The PDK used here is ASAP7 with modified .lib files: the timing, capacitance and power values were changed, while the .lef, .gds and wire RC files are unchanged. All results below are for the modified .lib, and differ from what the original PDK gives.

$ cat src/rtl/axis_mux_2to1_pkg.sv
// Shared types and constants for the two-input AXI-Stream packet multiplexer.
package axis_mux_2to1_pkg;

    localparam int DATA_WIDTH_DEF = 8;

    typedef enum logic {
        IDLE = 1'b0,
        LOCK = 1'b1
    } arb_state_t;

    localparam logic SEL_S1 = 1'b0;
    localparam logic SEL_S2 = 1'b1;

endpackage

$ cat src/rtl/axis_skid_buffer.sv
// Two-entry register slice; the head entry drives the output directly so the
// output is stable while valid, and the ready flag comes straight from a register.
module axis_skid_buffer
    import axis_mux_2to1_pkg::*;
#(
    parameter int WIDTH = DATA_WIDTH_DEF + 1
) (
    input  logic             clk,
    input  logic             reset,
    input  logic [WIDTH-1:0] in_data,
    input  logic             in_valid,
    output logic             in_ready,
    output logic [WIDTH-1:0] out_data,
    output logic             out_valid,
    input  logic             out_ready
);

    logic [1:0]       count;
    logic [WIDTH-1:0] head;
    logic [WIDTH-1:0] tail;
    logic             push;
    logic             pop;

    assign in_ready  = (count != 2'd2);
    assign out_valid = (count != 2'd0);
    assign out_data  = head;
    assign push      = in_valid & in_ready;
    assign pop       = out_valid & out_ready;

    always_ff @(posedge clk) begin
        if (!reset) begin
            count <= 2'd0;
            head  <= '0;
        end else begin
            case ({push, pop})
                2'b10: begin
                    if (count == 2'd0) head <= in_data;
                    else               tail <= in_data;
                    count <= count + 2'd1;
                end
                2'b01: begin
                    // Leave a stale head when draining the last entry; it is masked by out_valid.
                    if (count == 2'd2) head <= tail;
                    count <= count - 2'd1;
                end
                2'b11: begin
                    if (count == 2'd2) begin
                        head <= tail;
                        tail <= in_data;
                    end else begin
                        head <= in_data;
                    end
                end
                default: ;
            endcase
        end
    end

endmodule

$ cat src/rtl/axis_mux_2to1.sv
// Two-input AXI-Stream packet multiplexer; the source only switches after a
// beat with last set, so packets from the two slaves are never interleaved.
module axis_mux_2to1
    import axis_mux_2to1_pkg::*;
#(
    parameter int DATA_WIDTH = DATA_WIDTH_DEF
) (
    input  logic                  clk,
    input  logic                  reset,
    input  logic                  sel,
    input  logic [DATA_WIDTH-1:0] s_data_1,
    input  logic                  s_valid_1,
    output logic                  s_ready_1,
    input  logic                  s_last_1,
    input  logic [DATA_WIDTH-1:0] s_data_2,
    input  logic                  s_valid_2,
    output logic                  s_ready_2,
    input  logic                  s_last_2,
    output logic [DATA_WIDTH-1:0] m_data,
    output logic                  m_valid,
    input  logic                  m_ready,
    output logic                  m_last
);

    arb_state_t            state;
    arb_state_t            state_next;
    logic                  lock_src;
    logic                  lock_src_next;
    logic                  grant;
    logic                  skid_ready;
    logic                  in_valid;
    logic                  in_last;
    logic [DATA_WIDTH-1:0] in_data;
    logic                  accept;

    assign grant     = (state == LOCK) ? lock_src : sel;
    assign s_ready_1 = reset & skid_ready & (grant == SEL_S1);
    assign s_ready_2 = reset & skid_ready & (grant == SEL_S2);
    assign in_valid  = (grant == SEL_S2) ? s_valid_2 : s_valid_1;
    assign in_last   = (grant == SEL_S2) ? s_last_2  : s_last_1;
    assign in_data   = (grant == SEL_S2) ? s_data_2  : s_data_1;
    assign accept    = in_valid & reset & skid_ready;

    always_comb begin
        state_next    = state;
        lock_src_next = lock_src;
        case (state)
            IDLE: begin
                // A single-beat packet never leaves IDLE.
                if (accept && !in_last) begin
                    state_next    = LOCK;
                    lock_src_next = grant;
                end
            end
            LOCK: begin
                if (accept && in_last) state_next = IDLE;
            end
            default: state_next = IDLE;
        endcase
    end

    always_ff @(posedge clk) begin
        if (!reset) begin
            state    <= IDLE;
            lock_src <= SEL_S1;
        end else begin
            state    <= state_next;
            lock_src <= lock_src_next;
        end
    end

    axis_skid_buffer #(
        .WIDTH(DATA_WIDTH + 1)
    ) u_skid (
        .clk      (clk),
        .reset    (reset),
        .in_data  ({in_last, in_data}),
        .in_valid (in_valid),
        .in_ready (skid_ready),
        .out_data ({m_last, m_data}),
        .out_valid(m_valid),
        .out_ready(m_ready)
    );

endmodule

$ cat config.mk
export PLATFORM = asap7
export DESIGN_NAME = axis_mux_2to1
export DESIGN_NICKNAME = d
export VERILOG_FILES = /design/src/rtl/axis_mux_2to1_pkg.sv /design/src/rtl/axis_skid_buffer.sv /design/src/rtl/axis_mux_2to1.sv
export SDC_FILE = /design/constraint.sdc
export NUM_CORES = 1
export LEC_CHECK = 0
export BUFFER_PORTS_ARGS = -buffer_cell BUFx2_ASAP7_75t_R
export CORE_ASPECT_RATIO = 0.6
export CORE_UTILIZATION = 58
export CORNER = TC
export CTS_CLUSTER_DIAMETER = 25
export DETAILED_ROUTE_END_ITERATION = 6
export PLACE_DENSITY = 0.86
export SLEW_MARGIN = 20
export SYNTH_ARGS = -nofsm -noshare
export SYNTH_HDL_FRONTEND = slang
export SYNTH_HIERARCHICAL = 1
export SYNTH_MINIMUM_KEEP_SIZE = 0
export SYNTH_SLANG_ARGS = --single-unit
export TC_NLDM_LIB_FILES = /design/modified/asap7sc7p5t_AO_RVT_TT_nldm_211120.lib /design/modified/asap7sc7p5t_INVBUF_RVT_TT_nldm_220122.lib /design/modified/asap7sc7p5t_OA_RVT_TT_nldm_211120.lib /design/modified/asap7sc7p5t_SIMPLE_RVT_TT_nldm_211120.lib /design/modified/asap7sc7p5t_SEQ_RVT_TT_nldm_220123.lib
export TNS_END_PERCENT = 10
$ cat constraint.sdc
# times in ps, capacitances in fF
create_clock -name clk -period 686 [get_ports clk]
set_clock_uncertainty 15 [all_clocks]
set_input_delay 102.9 -clock clk [delete_from_list [all_inputs] [get_ports clk]]
set_output_delay 102.9 -clock clk [all_outputs]
set_load 2 [all_outputs]
$ cat asap7_excerpts/config.mk
# From asap7/config.mk (excerpt)
# The design's config.mk overrides what is set with ?=.
export DONT_USE_CELLS          = *x1p*_ASAP7* *xp*_ASAP7*
export DONT_USE_CELLS          += SDF* ICG*
export MIN_ROUTING_LAYER       ?= M2
export MIN_CLK_ROUTING_LAYER   ?= M4
export MAX_ROUTING_LAYER       ?= M7
$ cat asap7_excerpts/tech.lef
# From asap7/lef/asap7_tech_1x_201209.lef (excerpt)
LAYER M1
  TYPE ROUTING ;
  DIRECTION VERTICAL ;
  PITCH 0.036 ;
  WIDTH 0.018 ;
END M1
LAYER M2
  TYPE ROUTING ;
  DIRECTION HORIZONTAL ;
  WIDTH 0.018 ;
  PITCH 0.045 0.036 ;
END M2
LAYER M3
  TYPE ROUTING ;
  DIRECTION VERTICAL ;
  PITCH 0.036 ;
  WIDTH 0.018 ;
END M3
LAYER M4
  TYPE ROUTING ;
  DIRECTION HORIZONTAL ;
  PITCH 0.048 ;
  WIDTH 0.024 ;
END M4
LAYER M5
  TYPE ROUTING ;
  DIRECTION VERTICAL ;
  PITCH 0.048 ;
  WIDTH 0.024 ;
END M5
LAYER M6
  TYPE ROUTING ;
  DIRECTION HORIZONTAL ;
  PITCH 0.064 ;
  WIDTH 0.032 ;
END M6
LAYER M7
  TYPE ROUTING ;
  DIRECTION VERTICAL ;
  PITCH 0.064 ;
  WIDTH 0.032 ;
  TYPE ROUTING ;
  DIRECTION VERTICAL ;
END M7
# From asap7/lef/asap7sc7p5t_28_R_1x_220121a.lef (excerpt)
SITE asap7sc7p5t
  CLASS CORE ;
  SIZE 0.054 BY 0.270 ;
END asap7sc7p5t
$ cat asap7_excerpts/setRC.tcl
# From asap7/setRC.tcl (excerpt)
# Resistance in kohm and capacitance in fF, per um of wire. Final timing uses extracted values instead.
set_layer_rc -layer M2 -resistance 4.62311E-02 -capacitance 1.84542E-01
set_layer_rc -layer M3 -resistance 3.63251E-02 -capacitance 1.53955E-01
set_layer_rc -layer M4 -resistance 2.03083E-02 -capacitance 1.89434E-01
set_layer_rc -layer M5 -resistance 1.93005E-02 -capacitance 1.71593E-01
set_layer_rc -layer M6 -resistance 1.18619E-02 -capacitance 1.76146E-01
set_layer_rc -layer M7 -resistance 1.25311E-02 -capacitance 1.47030E-01
set_wire_rc -signal -resistance 3.23151E-02 -capacitance 1.73323E-01
set_wire_rc -clock -resistance 5.13971E-02 -capacitance 1.44549E-01
$ cat asap7_excerpts/modified/cells.lib
/* Modified .lib (not the original ASAP7 values) */
/* Excerpt of the modified library that the flow read. Cells: for some kinds of gate, the type with
   the most instances after synthesis (run 1). It also covers part of the worst setup path after
   layout (run 1). Some of that path's arcs have their delay table, with only the index points near
   the path's slews and loads. The other tables are samples, cut to their first index points. All
   files have the units and conditions of the first. Everything else is left out. */
/* /design/modified/asap7sc7p5t_AO_RVT_TT_nldm_211120.lib (modified) */
library (asap7sc7p5t_AO_RVT_TT_nldm_211120) {
  delay_model : table_lookup;
  capacitive_load_unit (1,ff);
  leakage_power_unit : "1pW";
  time_unit : "1ps";
  voltage_unit : "1V";
  input_threshold_pct_fall : 50;
  input_threshold_pct_rise : 50;
  nom_voltage : 0.7;
  output_threshold_pct_fall : 50;
  output_threshold_pct_rise : 50;
  slew_lower_threshold_pct_fall : 10;
  slew_lower_threshold_pct_rise : 10;
  slew_upper_threshold_pct_fall : 90;
  slew_upper_threshold_pct_rise : 90;
  lu_table_template (delay_template_7x7_x1) {
    variable_1 : input_net_transition;
    variable_2 : total_output_net_capacitance;
  }
  power_lut_template (power_template_7x7_x1) {
    variable_1 : input_transition_time;
    variable_2 : total_output_net_capacitance;
  }
  cell (AO21x1_ASAP7_75t_R) {
    area : 0.08748;
    leakage_power () {
      value : 95.8531;
    }
    pin (Y) {
      direction : output;
      function : "(A1 * A2) + (B)";
      timing () {
        related_pin : "A1";
        timing_sense : positive_unate;
        timing_type : combinational;
        cell_rise (delay_template_7x7_x1) {
          index_1 ("5, 10");
          index_2 ("0.72, 1.44, 2.88");
          values ( \
            "25.9159, 31.0025, 40.2454", \
            "27.6379, 32.7221, 41.9565" \
          );
        }
      }
      internal_power () {
        related_pin : "B";
        when : "(!A1 * !A2)";
        rise_power (power_template_7x7_x1) {
          index_1 ("5, 10");
          index_2 ("0.72, 1.44, 2.88");
          values ( \
            "0.11219, 0.11669, 0.120374", \
            "0.107572, 0.111818, 0.115638" \
          );
        }
      }
    }
    pin (A1) {
      direction : input;
      capacitance : 0.550465;
    }
    pin (A2) {
      direction : input;
      capacitance : 0.56432;
    }
    pin (B) {
      direction : input;
      capacitance : 0.56503;
    }
  }
}
/* /design/modified/asap7sc7p5t_INVBUF_RVT_TT_nldm_220122.lib (modified) */
library (asap7sc7p5t_INVBUF_RVT_TT_nldm_211120) {
  lu_table_template (delay_template_7x7_x1) {
    variable_1 : input_net_transition;
    variable_2 : total_output_net_capacitance;
  }
  power_lut_template (power_template_7x7_x1) {
    variable_1 : input_transition_time;
    variable_2 : total_output_net_capacitance;
  }
  cell (BUFx2_ASAP7_75t_R) {
    area : 0.0729;
    pin (Y) {
      direction : output;
      function : "A";
      timing () {
        related_pin : "A";
        timing_sense : positive_unate;
        timing_type : combinational;
        cell_fall (delay_template_7x7_x1) {
          index_1 ("5, 10");
          index_2 ("1.44, 2.88");
          values ( \
            "24.7485, 28.8337", \
            "27.0068, 31.1211" \
          );
        }
      }
    }
    pin (A) {
      direction : input;
      capacitance : 0.432766;
    }
  }
  cell (BUFx6f_ASAP7_75t_R) {
    area : 0.1458;
    leakage_power () {
      value : 233.285;
    }
    pin (Y) {
      direction : output;
      function : "A";
    }
    pin (A) {
      direction : input;
      capacitance : 0.974325;
    }
  }
  cell (INVx1_ASAP7_75t_R) {
    area : 0.04374;
    leakage_power () {
      value : 19.9519;
    }
    pin (Y) {
      direction : output;
      function : "!A";
      timing () {
        related_pin : "A";
        timing_sense : negative_unate;
        timing_type : combinational;
        cell_rise (delay_template_7x7_x1) {
          index_1 ("5, 10");
          index_2 ("0.72, 1.44");
          values ( \
            "6.90715, 9.84125", \
            "8.69936, 11.6159" \
          );
        }
      }
      internal_power () {
        related_pin : "A";
        rise_power (power_template_7x7_x1) {
          index_1 ("5, 10");
          index_2 ("0.72, 1.44");
          values ( \
            "0.161696, 0.165927", \
            "0.154595, 0.158587" \
          );
        }
      }
    }
    pin (A) {
      direction : input;
      capacitance : 0.675722;
    }
  }
}
/* /design/modified/asap7sc7p5t_OA_RVT_TT_nldm_211120.lib (modified) */
library (asap7sc7p5t_OA_RVT_TT_nldm_211120) {
  lu_table_template (delay_template_7x7_x1) {
    variable_1 : input_net_transition;
    variable_2 : total_output_net_capacitance;
  }
  cell (OA21x2_ASAP7_75t_R) {
    area : 0.10206;
    leakage_power () {
      value : 112.028;
    }
    pin (Y) {
      direction : output;
      function : "(A1 * B) + (A2 * B)";
      timing () {
        related_pin : "A1";
        timing_sense : positive_unate;
        timing_type : combinational;
        cell_rise (delay_template_7x7_x1) {
          index_1 ("5, 10, 20");
          index_2 ("1.44, 2.88");
          values ( \
            "19.5625, 22.9828", \
            "20.973, 24.391", \
            "24.0431, 27.4092" \
          );
        }
      }
    }
    pin (A1) {
      direction : input;
      capacitance : 0.599059;
    }
    pin (A2) {
      direction : input;
      capacitance : 0.631682;
    }
    pin (B) {
      direction : input;
      capacitance : 0.618466;
    }
  }
}
/* /design/modified/asap7sc7p5t_SIMPLE_RVT_TT_nldm_211120.lib (modified) */
library (asap7sc7p5t_SIMPLE_RVT_TT_nldm_211120) {
  lu_table_template (delay_template_7x7_x1) {
    variable_1 : input_net_transition;
    variable_2 : total_output_net_capacitance;
  }
  cell (AND3x1_ASAP7_75t_R) {
    area : 0.08748;
    leakage_power () {
      value : 36.2736;
    }
    pin (Y) {
      direction : output;
      function : "(A * B * C)";
      timing () {
        related_pin : "C";
        timing_sense : positive_unate;
        timing_type : combinational;
        cell_fall (delay_template_7x7_x1) {
          index_1 ("80, 160");
          index_2 ("0.72, 1.44");
          values ( \
            "28.8458, 31.3754", \
            "37.5448, 40.3112" \
          );
        }
      }
    }
    pin (A) {
      direction : input;
      capacitance : 0.660526;
    }
    pin (B) {
      direction : input;
      capacitance : 0.619377;
    }
    pin (C) {
      direction : input;
      capacitance : 0.618565;
    }
  }
  cell (NAND2x1_ASAP7_75t_R) {
    area : 0.08748;
    leakage_power () {
      value : 47.4425;
    }
    pin (Y) {
      direction : output;
      function : "(!A) + (!B)";
      timing () {
        related_pin : "B";
        timing_sense : negative_unate;
        timing_type : combinational;
        cell_fall (delay_template_7x7_x1) {
          index_1 ("40, 80, 160");
          index_2 ("5.76, 11.52, 23.04");
          values ( \
            "51.7524, 77.9493, 129.808", \
            "68.0207, 99.2368, 150.793", \
            "88.9666, 130.285, 193.511" \
          );
        }
      }
    }
    pin (A) {
      direction : input;
      capacitance : 0.81195;
    }
    pin (B) {
      direction : input;
      capacitance : 0.812071;
    }
  }
  cell (NAND2x2_ASAP7_75t_R) {
    area : 0.1458;
    pin (Y) {
      direction : output;
      function : "(!A) + (!B)";
      timing () {
        related_pin : "A";
        timing_sense : negative_unate;
        timing_type : combinational;
        cell_rise (delay_template_7x7_x1) {
          index_1 ("40, 80");
          index_2 ("2.88, 5.76, 11.52");
          values ( \
            "39.9478, 50.696, 69.0757", \
            "54.7965, 69.2772, 92.1413" \
          );
        }
      }
    }
    pin (A) {
      direction : input;
      capacitance : 1.57608;
    }
    pin (B) {
      direction : input;
      capacitance : 1.67241;
    }
  }
  cell (NOR2x1_ASAP7_75t_R) {
    area : 0.08748;
    leakage_power () {
      value : 42.6727;
    }
    pin (Y) {
      direction : output;
      function : "(!A * !B)";
      timing () {
        related_pin : "A";
        timing_sense : negative_unate;
        timing_type : combinational;
        cell_rise (delay_template_7x7_x1) {
          index_1 ("5, 10, 20");
          index_2 ("0.72, 1.44");
          values ( \
            "8.54645, 11.13", \
            "9.93105, 12.535", \
            "12.1294, 15.0269" \
          );
        }
      }
    }
    pin (A) {
      direction : input;
      capacitance : 1.1015;
    }
    pin (B) {
      direction : input;
      capacitance : 1.1189;
    }
  }
  cell (OR3x1_ASAP7_75t_R) {
    area : 0.08748;
    leakage_power () {
      value : 64.2112;
    }
    pin (Y) {
      direction : output;
      function : "(A) + (B) + (C)";
      timing () {
        related_pin : "A";
        timing_sense : positive_unate;
        timing_type : combinational;
        cell_rise (delay_template_7x7_x1) {
          index_1 ("5, 10");
          index_2 ("0.72, 1.44, 2.88");
          values ( \
            "11.9742, 14.7285, 19.9626", \
            "13.4824, 16.2314, 21.4738" \
          );
        }
      }
    }
    pin (A) {
      direction : input;
      capacitance : 0.502783;
    }
    pin (B) {
      direction : input;
      capacitance : 0.470103;
    }
    pin (C) {
      direction : input;
      capacitance : 0.470346;
    }
  }
}
/* /design/modified/asap7sc7p5t_SEQ_RVT_TT_nldm_220123.lib (modified) */
library (asap7sc7p5t_SEQ_RVT_TT_nldm_220123) {
  lu_table_template (delay_template_7x7) {
    variable_1 : input_net_transition;
    variable_2 : total_output_net_capacitance;
  }
  power_lut_template (passive_power_template_7x1) {
    variable_1 : input_transition_time;
  }
  cell (DFFHQNx1_ASAP7_75t_R) {
    area : 0.2916;
    leakage_power () {
      value : 87.3001;
    }
    pin (QN) {
      direction : output;
      function : "IQN";
      timing () {
        related_pin : "CLK";
        timing_sense : non_unate;
        timing_type : rising_edge;
        cell_fall (delay_template_7x7) {
          index_1 ("40, 80");
          index_2 ("5.76, 11.52");
          values ( \
            "96.7765, 121.142", \
            "105.92, 130.276" \
          );
        }
      }
    }
    pin (CLK) {
      direction : input;
      capacitance : 0.560188;
      internal_power () {
        when : "(!D * !QN)";
        fall_power (passive_power_template_7x1) {
          index_1 ("5, 10, 20");
          values ( \
            "0.84354, 0.838495, 0.829824" \
          );
        }
      }
    }
    pin (D) {
      direction : input;
      capacitance : 0.65941;
    }
    ff (IQN,IQNN) {
      clocked_on : "CLK";
      next_state : "!D";
    }
  }
}
(results with the modified .lib)
# [Use of the excerpt's cells after synthesis (run 1)]
[synth_cell_usage] lib_cell="INVx1" count=30 total_area_um2=1.312
[synth_cell_usage] lib_cell="DFFHQNx1" count=22 total_area_um2=6.415
[synth_cell_usage] lib_cell="AO21x1" count=18 total_area_um2=1.575
[synth_cell_usage] lib_cell="AND3x1" count=11 total_area_um2=0.962
[synth_cell_usage] lib_cell="NOR2x1" count=11 total_area_um2=0.962
[synth_cell_usage] lib_cell="OA21x2" count=10 total_area_um2=1.021
[synth_cell_usage] lib_cell="BUFx6f" count=5 total_area_um2=0.729
[synth_cell_usage] lib_cell="NAND2x1" count=5 total_area_um2=0.437
[synth_cell_usage] lib_cell="OR3x1" count=4 total_area_um2=0.350
[synth_cell_usage] lib_cell="BUFx2" count=3 total_area_um2=0.219
[synth_cell_usage] lib_cell="NAND2x2" count=1 total_area_um2=0.146
[synth_cell_usage] lib_cell="types not in the excerpt (19)" count=49 total_area_um2=6.051
[synth_cell_usage] lib_cell="total" count=169 total_area_um2=20.179

# [Slew, load and delay along the final worst setup path (run 1)]
# Loads are pin plus wire capacitance. Wire resistance can move a delay away from a plain table lookup.
[layout_path_start] kind="flip-flop to output port" launch_clk_at_ps=69.4
[layout_path_arcs] lib_cell="DFFHQNx1" pins="CLK to QN" edge_in_out="rise to fall" input_wire_delay_ps=0.0 input_transition_ps=61.0 fanout=6 load_cap_fF=6.59 arc_delay_ps=104.7
[layout_path_arcs] lib_cell="NAND2x2" pins="A to Y" edge_in_out="fall to rise" input_wire_delay_ps=0.9 input_transition_ps=71.5 fanout=12 load_cap_fF=8.46 arc_delay_ps=75.2
[layout_path_arcs] lib_cell="NAND2x1" pins="B to Y" edge_in_out="rise to fall" input_wire_delay_ps=0.5 input_transition_ps=90.3 fanout=11 load_cap_fF=7.71 arc_delay_ps=81.5
[layout_path_arcs] lib_cell="AND3x1" pins="C to Y" edge_in_out="fall to fall" input_wire_delay_ps=0.2 input_transition_ps=108.1 fanout=1 load_cap_fF=0.62 arc_delay_ps=31.5
[layout_path_arcs] lib_cell="BUFx2" pins="A to Y" edge_in_out="fall to fall" input_wire_delay_ps=0.1 input_transition_ps=8.9 fanout=1 load_cap_fF=2.25 arc_delay_ps=28.7
[layout_capture] arrival_time_ps=393.0 required_time_ps=568.1 setup_slack_ps=175.1

(results with the modified .lib)
==> summary.txt, run 1 <==
STA
  • Max Fclk: 1.96 GHz
  • Fin crit period: a little over 500 ps
  • Final worst path period share: 74.5%
  • Final setup fails: 0
  • Setup TNS: 0 ps
  • Worst slew pin tran: 138 ps
  • Final Hold Viols: 0
  • Slew headroom: a little under three fifths
  • Worst hold slack: 55.2 ps
  • RSZ-0062 raised after global routing: false
  • Fin. max-slew vios: 0

Synthesis
  • Synth top area cells: DFFHQNx1 (32%), AO21x1 (7.8%), INVx1 (6.5%), OA21x2 (5.1%), AND3x1 (4.8%)
  • Post-synthesis sequential area ratio: 31.8%
  • Post-synth top area share: 31.8%
  • Compound-Gate Fraction of Synth Area: 33.4%
  • Adder-Cell Fraction of Synth Area: 0%
  • Async S/R FF share, synth: 0%
  • Synth Net Count: 193
  • Post-Syn Area: slightly above 20 um2
  • Post-synthesis cell count: 169
  • Simple-Gate Fraction of Synth Area: 20.9%
  • Yosys top cell by area: DFFHQNx1
  • Synth top cells by count: INVx1 (30), DFFHQNx1 (22), AO21x1 (18)
  • Mean Syn Cell Area: 0.119 um2
  • Synth Flop Type: DFFHQNx1
  • Register bit total from synthesis: 22
  • Most common cell in the netlist: INVx1
  • Synth cell types: 30
  • Post-synthesis xor/xnor area fraction: 0%
  • Largest family of logic cells by synthesized area: compound AO/OA/AOI/OAI gates
  • Yosys warnings: 33

Clock tree
  • Sink Count: 22
  • # H-tree levels: 1
  • Num CTS Buffers: 3
  • CTS Hold Buffers Added: 0
  • CTS tree: built
  • Later-pin clock latency in the skew report: 70 ps
  • Post-CTS setup buffers: 0
  • CTS Buffer Depth: 2
  • Clk slew on worst S/H paths: 61 ps
  • CTS resizes: 0
  • Root Driver: BUFx2

Critical path
  • Crit start category: register
  • CP cell instances: NAND2x2, NAND2x1, AND3x1, BUFx2
  • Critical Path Sink Type: primary output
  • Setup Crit Path Kind: register to primary output
  • CP max stage delay: 105 ps
  • CP max-delay cell: DFFHQNx1
  • WP data required: 568 ps
  • Worst Path Arrival: 393 ps
  • WP buf/inv: 1
  • Critical Path Fanout Max: 12
  • Delay-heaviest family, CP: simple AND/OR/NAND/NOR gates

Power
  • Worst vdd ir: 1.86 mV
  • Cell Pwr Density: 6980 nW/um2
  • Tot Pwr: 0.000157 W
  • LEAKAGE: 9.27 nW

Global route
  • Largest net degree at the start of global routing: 19
  • Gr usage total: 8.29%
  • Number of global-route vias before repair: roughly 1500
  • Global-route wire length before repair: around 650 um
  • Remaining global-route overflow: 0

Layout
  • Post-layout util: a little under 70%
  • FF+latch area: 6.42 um2
  • Area grow syn2layout: 11.3%
  • Total Nets Final: 221
  • Share of cells above drive strength 1: 40.3%
  • Multi-input logic area: 10.9 um2
  • Final Non-Filler Cells: 228
  • Fillcell total: 172
  • Antenna Cells: 0

Drt
  • ANT nets after route: 0
  • Drt total wl: 400 um
  • DRT Pass-1 Iters: 5
  • DR WL/cell: 1.75 um
  • First DRT Iteration DRCs: 27
  • Vias per Instance: 7.11
  • Vias: 1620
  • DRC violations left: 0

Run status
  • Status: finished clean

Die
  • Die Wd: 9.61 um
  • Core area: 32.7 um2
  • Row count: 16
  • Die Y: 6.57 um
  • Initial Util: 61.8%
  • Boundary Pins: 36
  • Die area: 63.1 um2

Placed design
  • Number of port buffers: 35
  • Placed cells: 224
  • GP Congestion: 0.524
  • Detailed placer's ending HPWL: 322 um

Worst hold path
  • Worst hold path type: register to register

Job
  • Max-cap viol count: 0
-- kinds of logic (layout without fill, tap and decap cells) --
group	Yosys count	in the layout
simple gates	46	46
buf+inv	42	69
flops	22	22
compound gates	59	59
-- layout by cell type, fill, tap and decap left out, types with 2 or more instances in the layout --
| cell type | count |
|---|---|
| BUFx2 | 38 |
| INVx1 | 30 |
| DFFHQNx1 | 22 |
| AO21x1 | 18 |
| AND3x1 | 11 |
| NOR2x1 | 11 |
| OA21x2 | 10 |
| OA211x2 | 8 |
| AND2x2 | 6 |
| NAND2x1 | 5 |
| OA33x2 | 5 |
| OR3x1 | 4 |
| OAI21x1 | 4 |
| OR4x1 | 3 |
| AO21x2 | 3 |
| AO33x2 | 3 |
| AOI211x1 | 3 |
| OR2x2 | 2 |
| AND4x1 | 2 |
-- metal layers --
| layer | vias to the layer above | routed length (um) | share of wire (%) | global-route usage, % |
|---|---|---|---|---|
| M1 | 642 | - | - | - |
| M2 | 793 | 153 | 38 | 19.5 |
| M6 | 0 | 0 | 0 | 0 |
| M5 | 0 | 18 | 4.5 | 3.98 |
| M7 | - | 0 | 0 | 0 |
| M3 | 165 | 162 | 41 | 13.9 |
| M4 | 20 | 66 | 17 | 3.66 |
-- worst reg2reg max path, stage by stage, from the launching register on --
cell	delay, ps
DFFHQNx1	107
NAND2x2	52
NAND2x1	92
AO21x1	68
INVx1	13
AO33x2	63
AOI211x1	27
-- final cells by class --
type	instances	area share, %
inverters	30	5.84
multi-input cells	105	48.7
clock inverters	1	0.389
well taps	32	4.15
repair buffers	35	11.4
flip-flops and latches	22	28.6
clock buffers	3	0.973
-- flip-flops by register name (all words and copies together) (netlist names) --
name             cells
u_skid/out_data      9
state                1
u_skid/count         2
lock_src             1
u_skid/tail          9
-- stage by stage --
stage               area (um2)  setup slack (ps)
detailed placement        22.2               223
global route              22.5               159
floorplan                 20.2               307
finish                    22.5               175
global placement          22.2               233
CTS                       22.5               178
-- report_power, final --
| part | internal (W) | switching, W | leakage, nW | total (W) |
|---|---|---|---|---|
| registers | 0.0000784 | 0.00000717 | 1.90 | 0.0000856 |
| clock network | 0.00000801 | 0.0000139 | 0.157 | 0.0000219 |
| logic | 0.0000290 | 0.0000202 | 7.21 | 0.0000492 |
| total | 0.000115 | 0.0000413 | 9.27 | 0.000157 |
-- final timing paths --
check,from,slack (ps),endpoint,cells past startpoint
worst max register to register,state,230,u_skid/out_data[2],6
worst min-delay path,u_skid/out_data[4],55,u_skid/out_data[4],2
worst max-delay path,state,175,s_ready_2,4
worst min register to register,u_skid/out_data[4],55,u_skid/out_data[4],2
No activity file was read; power rests on OpenSTA's default activity.
==> run 2, diff against run 1 <==
Settings changed: CORE_UTILIZATION 58 to 54, PLACE_DENSITY 0.86 to 0.82.
Clock period 686 ps to 480 ps, I/O delays scaled along.
(results with the modified .lib)
==> run 2 against run 1 <==
Register-to-register slack got worse by 180 ps. First-iteration DRC count increased by 26%. Largest cell class unchanged. Final cell count increased by 1.8%. Critical path type unchanged. Largest power group unchanged. Critical path depth increased by 1. Highest routed layer unchanged. Non-clock buffer count increased by 2. Clock power increased by 46%. Utilization decreased by 5.6 points.
==> summary.txt, run 2 (synthesis gave the netlist of run 1 again) <==
Run status
  • Status: finished clean

Worst hold path
  • Hold Startpoint: reset
  • Worst Hold End: u_skid/count[1]
  • Worst hold path type: input port to register
  • Cells on Worst Hold Path: 2

Clock tree
  • CTS Hold Buffers Added: 0
  • CTS resizes: 0
  • Post-CTS setup buffers: 0
  • Sink Count: 22
  • Clk slew on worst S/H paths: between 60 and 70 ps
  • # H-tree levels: 1
  • Later-pin clock latency in the skew report: between 70 and 80 ps
  • CTS tree: built
  • Num CTS Buffers: 3
  • CTS Buffer Depth: 2
  • Root Driver: BUFx2

STA
  • Final worst path period share: between 90% and 100%
  • Final Hold Viols: 0
  • Max Fclk: 2.20 GHz
  • RSZ-0062 raised after global routing: false
  • Worst slew pin tran: 139 ps
  • Slew headroom: 56.6%
  • Worst setup margin: 25.9 ps
  • Final setup fails: 0
  • Setup TNS: 0 ps
  • Fin. max-slew vios: 0
  • Fin crit period: between 400 and 500 ps

Critical path
  • Setup Crit Path Kind: register to primary output
  • Critical Path Sink Type: primary output
  • Worst Path Arrival: 367 ps
  • Worst R2R Setup Slack: 55 ps
  • WP data required: 393 ps
  • RR Startpoint: state
  • FF-to-FF path depth: 5
  • Reg-to-reg critical path endpoint: u_skid/tail[2]
  • Critical Path Fanout Max: 11
  • Crit start category: register

Drt
  • DRT Pass-1 Iters: 3
  • M2 Routed Length: 145 um
  • M3 routed WL: roughly 180 um
  • Vias: 1598
  • First DRT Iteration DRCs: 34
  • ANT nets after route: 0
  • DRC violations left: 0
  • M4 WL: 42 um
  • Drt total wl: 388 um
  • DR WL/cell: 1.67 um
  • Vias per Instance: 6.89

Layout
  • Total Nets Final: 223
  • Share of cells above drive strength 1: 40.9%
  • Area grow syn2layout: 12.5%
  • Most frequent cells in the layout: BUFx2 (38), INVx1 (30), DFFHQNx1 (22), AO21x1 (18)
  • Commonest non-fill, non-tap cell in the layout: BUFx2
  • Antenna Cells: 0
  • Post-route cell area: 22.7 um2

Job
  • Max-cap viol count: 0

Global route
  • Global-route wire length before repair: 630 um
  • Number of global-route vias before repair: 1524
  • Remaining global-route overflow: 0
  • Largest net degree at the start of global routing: 19
  • Gr usage total: 7.46%

Placed design
  • Detailed placer's ending HPWL: 315 um
  • Setup WS pre-CTS: 55.9 ps
  • Number of port buffers: 35
  • GP Congestion: just under 0.6
  • Placed cell area: approximately 22 um2

Die
  • Die Y: between 6 and 7 um
  • Row count: 17
  • Die Wd: ~9.9 um
  • Boundary Pins: 36
  • Die area: 66.6 um2
  • Core area: 35.9 um2
  • Initial Util: 56.1%

Power
  • LEAKAGE: 9.39 nW
  • Cell Pwr Density: 9910 nW/um2
  • Worst vdd ir: 2.39 mV
  • Tot Pwr: between 0.0002 and 0.00025 W
==> run 2: cell count changes in the layout (fill, tap and decap cells not counted) <==
cell	previous run	this run
BUFx3	0	2
==> run 2: per-layer routing <==
layer	track usage, %	vias to the layer above	share of wire (%)
M3	15.0	104	46
M1	-	646	-
M2	15.1	825	37
M5	2.82	0	5.2
M6	0	0	0
M7	0	-	0
M4	3.61	23	11
==> run 2: metrics by stage <==
stage / hold slack (ps) / utilization [%] / instances
after global placement: 58.1 / 62.3 / 228
after floorplan: 57.6 / - / 169
after detailed placement: 58.7 / 62.3 / 228
final: 32.3 / 63.2 / 232
after CTS: 31.0 / 63.2 / 232
after global routing: 31.7 / 63.2 / 232
==> run 2: worst max-delay path: stages (launching register included) <==
cell	delay, ps
DFFHQNx1	103
OR2x2	48
NAND2x1	46
BUFx3	47
AND3x1	23
BUFx2	28
==> run 2: worst max path at each step <==
stage                from                 end  slack, ps  cells past startpoint
floorplan           state  u_skid/out_data[8]        111                     10
global placement      sel      u_skid/tail[2]         64                      6
detailed placement    sel      u_skid/tail[2]         56                      6
CTS                 state           s_ready_2         27                      5
global route        state           s_ready_2         16                      5
finish              state           s_ready_2         26                      5
==> run 2: report_power, final <==
group | switching [W] | total [W] | internal (W)
combinational | 0.0000287 | 0.0000708 | 0.0000422
clock | 0.0000205 | 0.0000320 | 0.0000115
sequential | 0.0000100 | 0.000122 | 0.000112
total | 0.0000592 | 0.000225 | 0.000166
==> run 2: cell type report <==
| class | instances | area (um2) |
|---|---|---|
| fill | 209 | 13.2 |
| multi-input combinational | 105 | 10.9 |
| clock buffer | 3 | 0.219 |
| tap | 34 | 0.991 |
| clock inverter | 1 | 0.0875 |
| inverter | 30 | 1.31 |
| timing repair buffer | 37 | 2.73 |
| sequential | 22 | 6.42 |
==> run 3, diff against run 2 <==
Settings changed: CORE_MARGIN from default to 2.
(results with the modified .lib)
==> run 3 against run 2 <==
Count of clock-buffer cells in the layout stayed put. Sequential cell count stayed put. Sequential power hardly changed. Die area is 56% higher. Worst setup slack better by 5.1 ps. Worst hold slack better by 1.6 ps. Sequential share of layout area is 0.073 points higher. Critical endpoint is now s_ready_1. Largest power group unchanged.
==> summary.txt, run 3 (synthesis gave the netlist of run 1 again) <==
Drt
  • DRT Pass-1 Iters: 3
  • Vias: 1645
  • ANT nets after route: 0
  • Vias per Instance: approximately 7.2
  • DRC violations left: 0
  • First DRT Iteration DRCs: 49
  • DR WL/cell: 1.97 um
  • Drt total wl: between 400 and 500 um

STA
  • Final Hold Viols: 0
  • Setup TNS: 0 ps
  • Final worst path period share: roughly 94%
  • Final setup fails: 0
  • Worst slew pin tran: 151 ps
  • RSZ-0062 raised after global routing: false
  • Fin crit period: 449 ps
  • Max Fclk: 2.23 GHz
  • Fin. max-slew vios: 0
  • Slew headroom: 52.7%

Critical path
  • WP data required: 393 ps
  • WP buf/inv: 1
  • Delay-heaviest family, CP: simple AND/OR/NAND/NOR gates
  • Critical Path Sink Type: primary output
  • RR Startpoint: state
  • Setup Crit Path Kind: register to primary output
  • CP cell instances: OR2x2, NAND2x1, NOR2x1, BUFx2
  • CP max-delay cell: DFFHQNx1
  • Worst Path Arrival: 362 ps
  • CP max stage delay: just over 100 ps
  • Crit path launch: state
  • Worst R2R Setup Slack: 49 ps
  • Crit start category: register
  • Critical Path Fanout Max: 11

Placed design
  • GP Congestion: 0.536
  • Placed cells: approximately 230
  • Number of port buffers: 35
  • Placed cell area: roughly 22 um2
  • Detailed placer's ending HPWL: 365 um

Layout
  • Antenna Cells: 0
  • Area grow syn2layout: 12.2%
  • Share of cells above drive strength 1: 40.9%
  • Final Non-Filler Cells: 230
  • Multi-input logic area: 10.9 um2
  • Commonest non-fill, non-tap cell in the layout: BUFx2
  • FF+latch area: approximately 6.4 um2
  • Fillcell total: 189
  • Most frequent cells in the layout: BUFx2 (38), INVx1 (30), DFFHQNx1 (22), AO21x1 (18)
  • Total Nets Final: 223
  • Post-route cell area: 22.6 um2
  • Post-layout util: 66.9%

Global route
  • Global-route wire length before repair: 729 um
  • Number of global-route vias before repair: 1478
  • Remaining global-route overflow: 0
  • Gr usage total: about 5.4%
  • Largest net degree at the start of global routing: 19

Clock tree
  • Post-CTS setup buffers: 0
  • Sink Count: 22
  • Clk slew on worst S/H paths: roughly 64 ps
  • # H-tree levels: 1
  • Root Driver: BUFx2
  • CTS tree: built
  • Num CTS Buffers: 3
  • CTS resizes: 0
  • Later-pin clock latency in the skew report: 70 ps
  • CTS Hold Buffers Added: 0
  • CTS Buffer Depth: 2

Run status
  • Status: finished clean

Power
  • Worst vdd ir: around 2.5 mV
  • Tot Pwr: roughly 0.00023 W
  • LEAKAGE: around 9.4 nW
  • Cell Pwr Density: 9970 nW/um2

Die
  • Core area: 33.8 um2
  • Row count: 16
  • Die Y: between 8 and 9 um
  • Die area: 104 um2
  • Boundary Pins: 36
  • Initial Util: 59.7%
  • Die Wd: 11.9 um

Job
  • Max-cap viol count: 0

Worst hold path
  • Hold Startpoint: reset
  • Worst hold path type: input port to register
## run 3: cell counts in the layout (fill, tap and decap cells not counted)
Identical to the previous run, type by type.
## run 3: area by class of cell
cell class	count	share of cell area, %
tap	32	4.12
sequential	22	28.3
timing repair buffer	37	12.0
clock buffer	3	0.966
multi-input combinational	105	48.4
clock inverter	1	0.386
inverter	30	5.80
## run 3: per-layer routing
layer | vias up | GRT usage [%] | wire (um)
M7 | - | 0 | 0
M6 | 0 | 0 | 0
M5 | 0 | 1.83 | 20
M4 | 23 | 2.38 | 55
M3 | 125 | 9.91 | 206
M2 | 851 | 12.1 | 172
M1 | 646 | - | -
## run 3: where the power goes
| part | switching [W] | internal, W |
|---|---|---|
| Clock | 0.0000204 | 0.0000115 |
| Sequential | 0.0000101 | 0.000112 |
| Combinational | 0.0000294 | 0.0000423 |
## run 3: final timing paths
kind,to,depth (start not counted)
setup / recovery,s_ready_1,4
hold / removal,u_skid/count[1],2
hold reg to reg,u_skid/out_data[7],2
setup reg to reg,u_skid/out_data[0],6
## run 3: metrics by stage
stage | setup slack, ps | hold WS [ps]
final | 31.0 | 33.9
after global placement | 75.6 | 58.3
after global routing | 18.9 | 32.9
after CTS | 33.1 | 32.9
after detailed placement | 65.9 | 58.6
after floorplan | 111 | 57.6
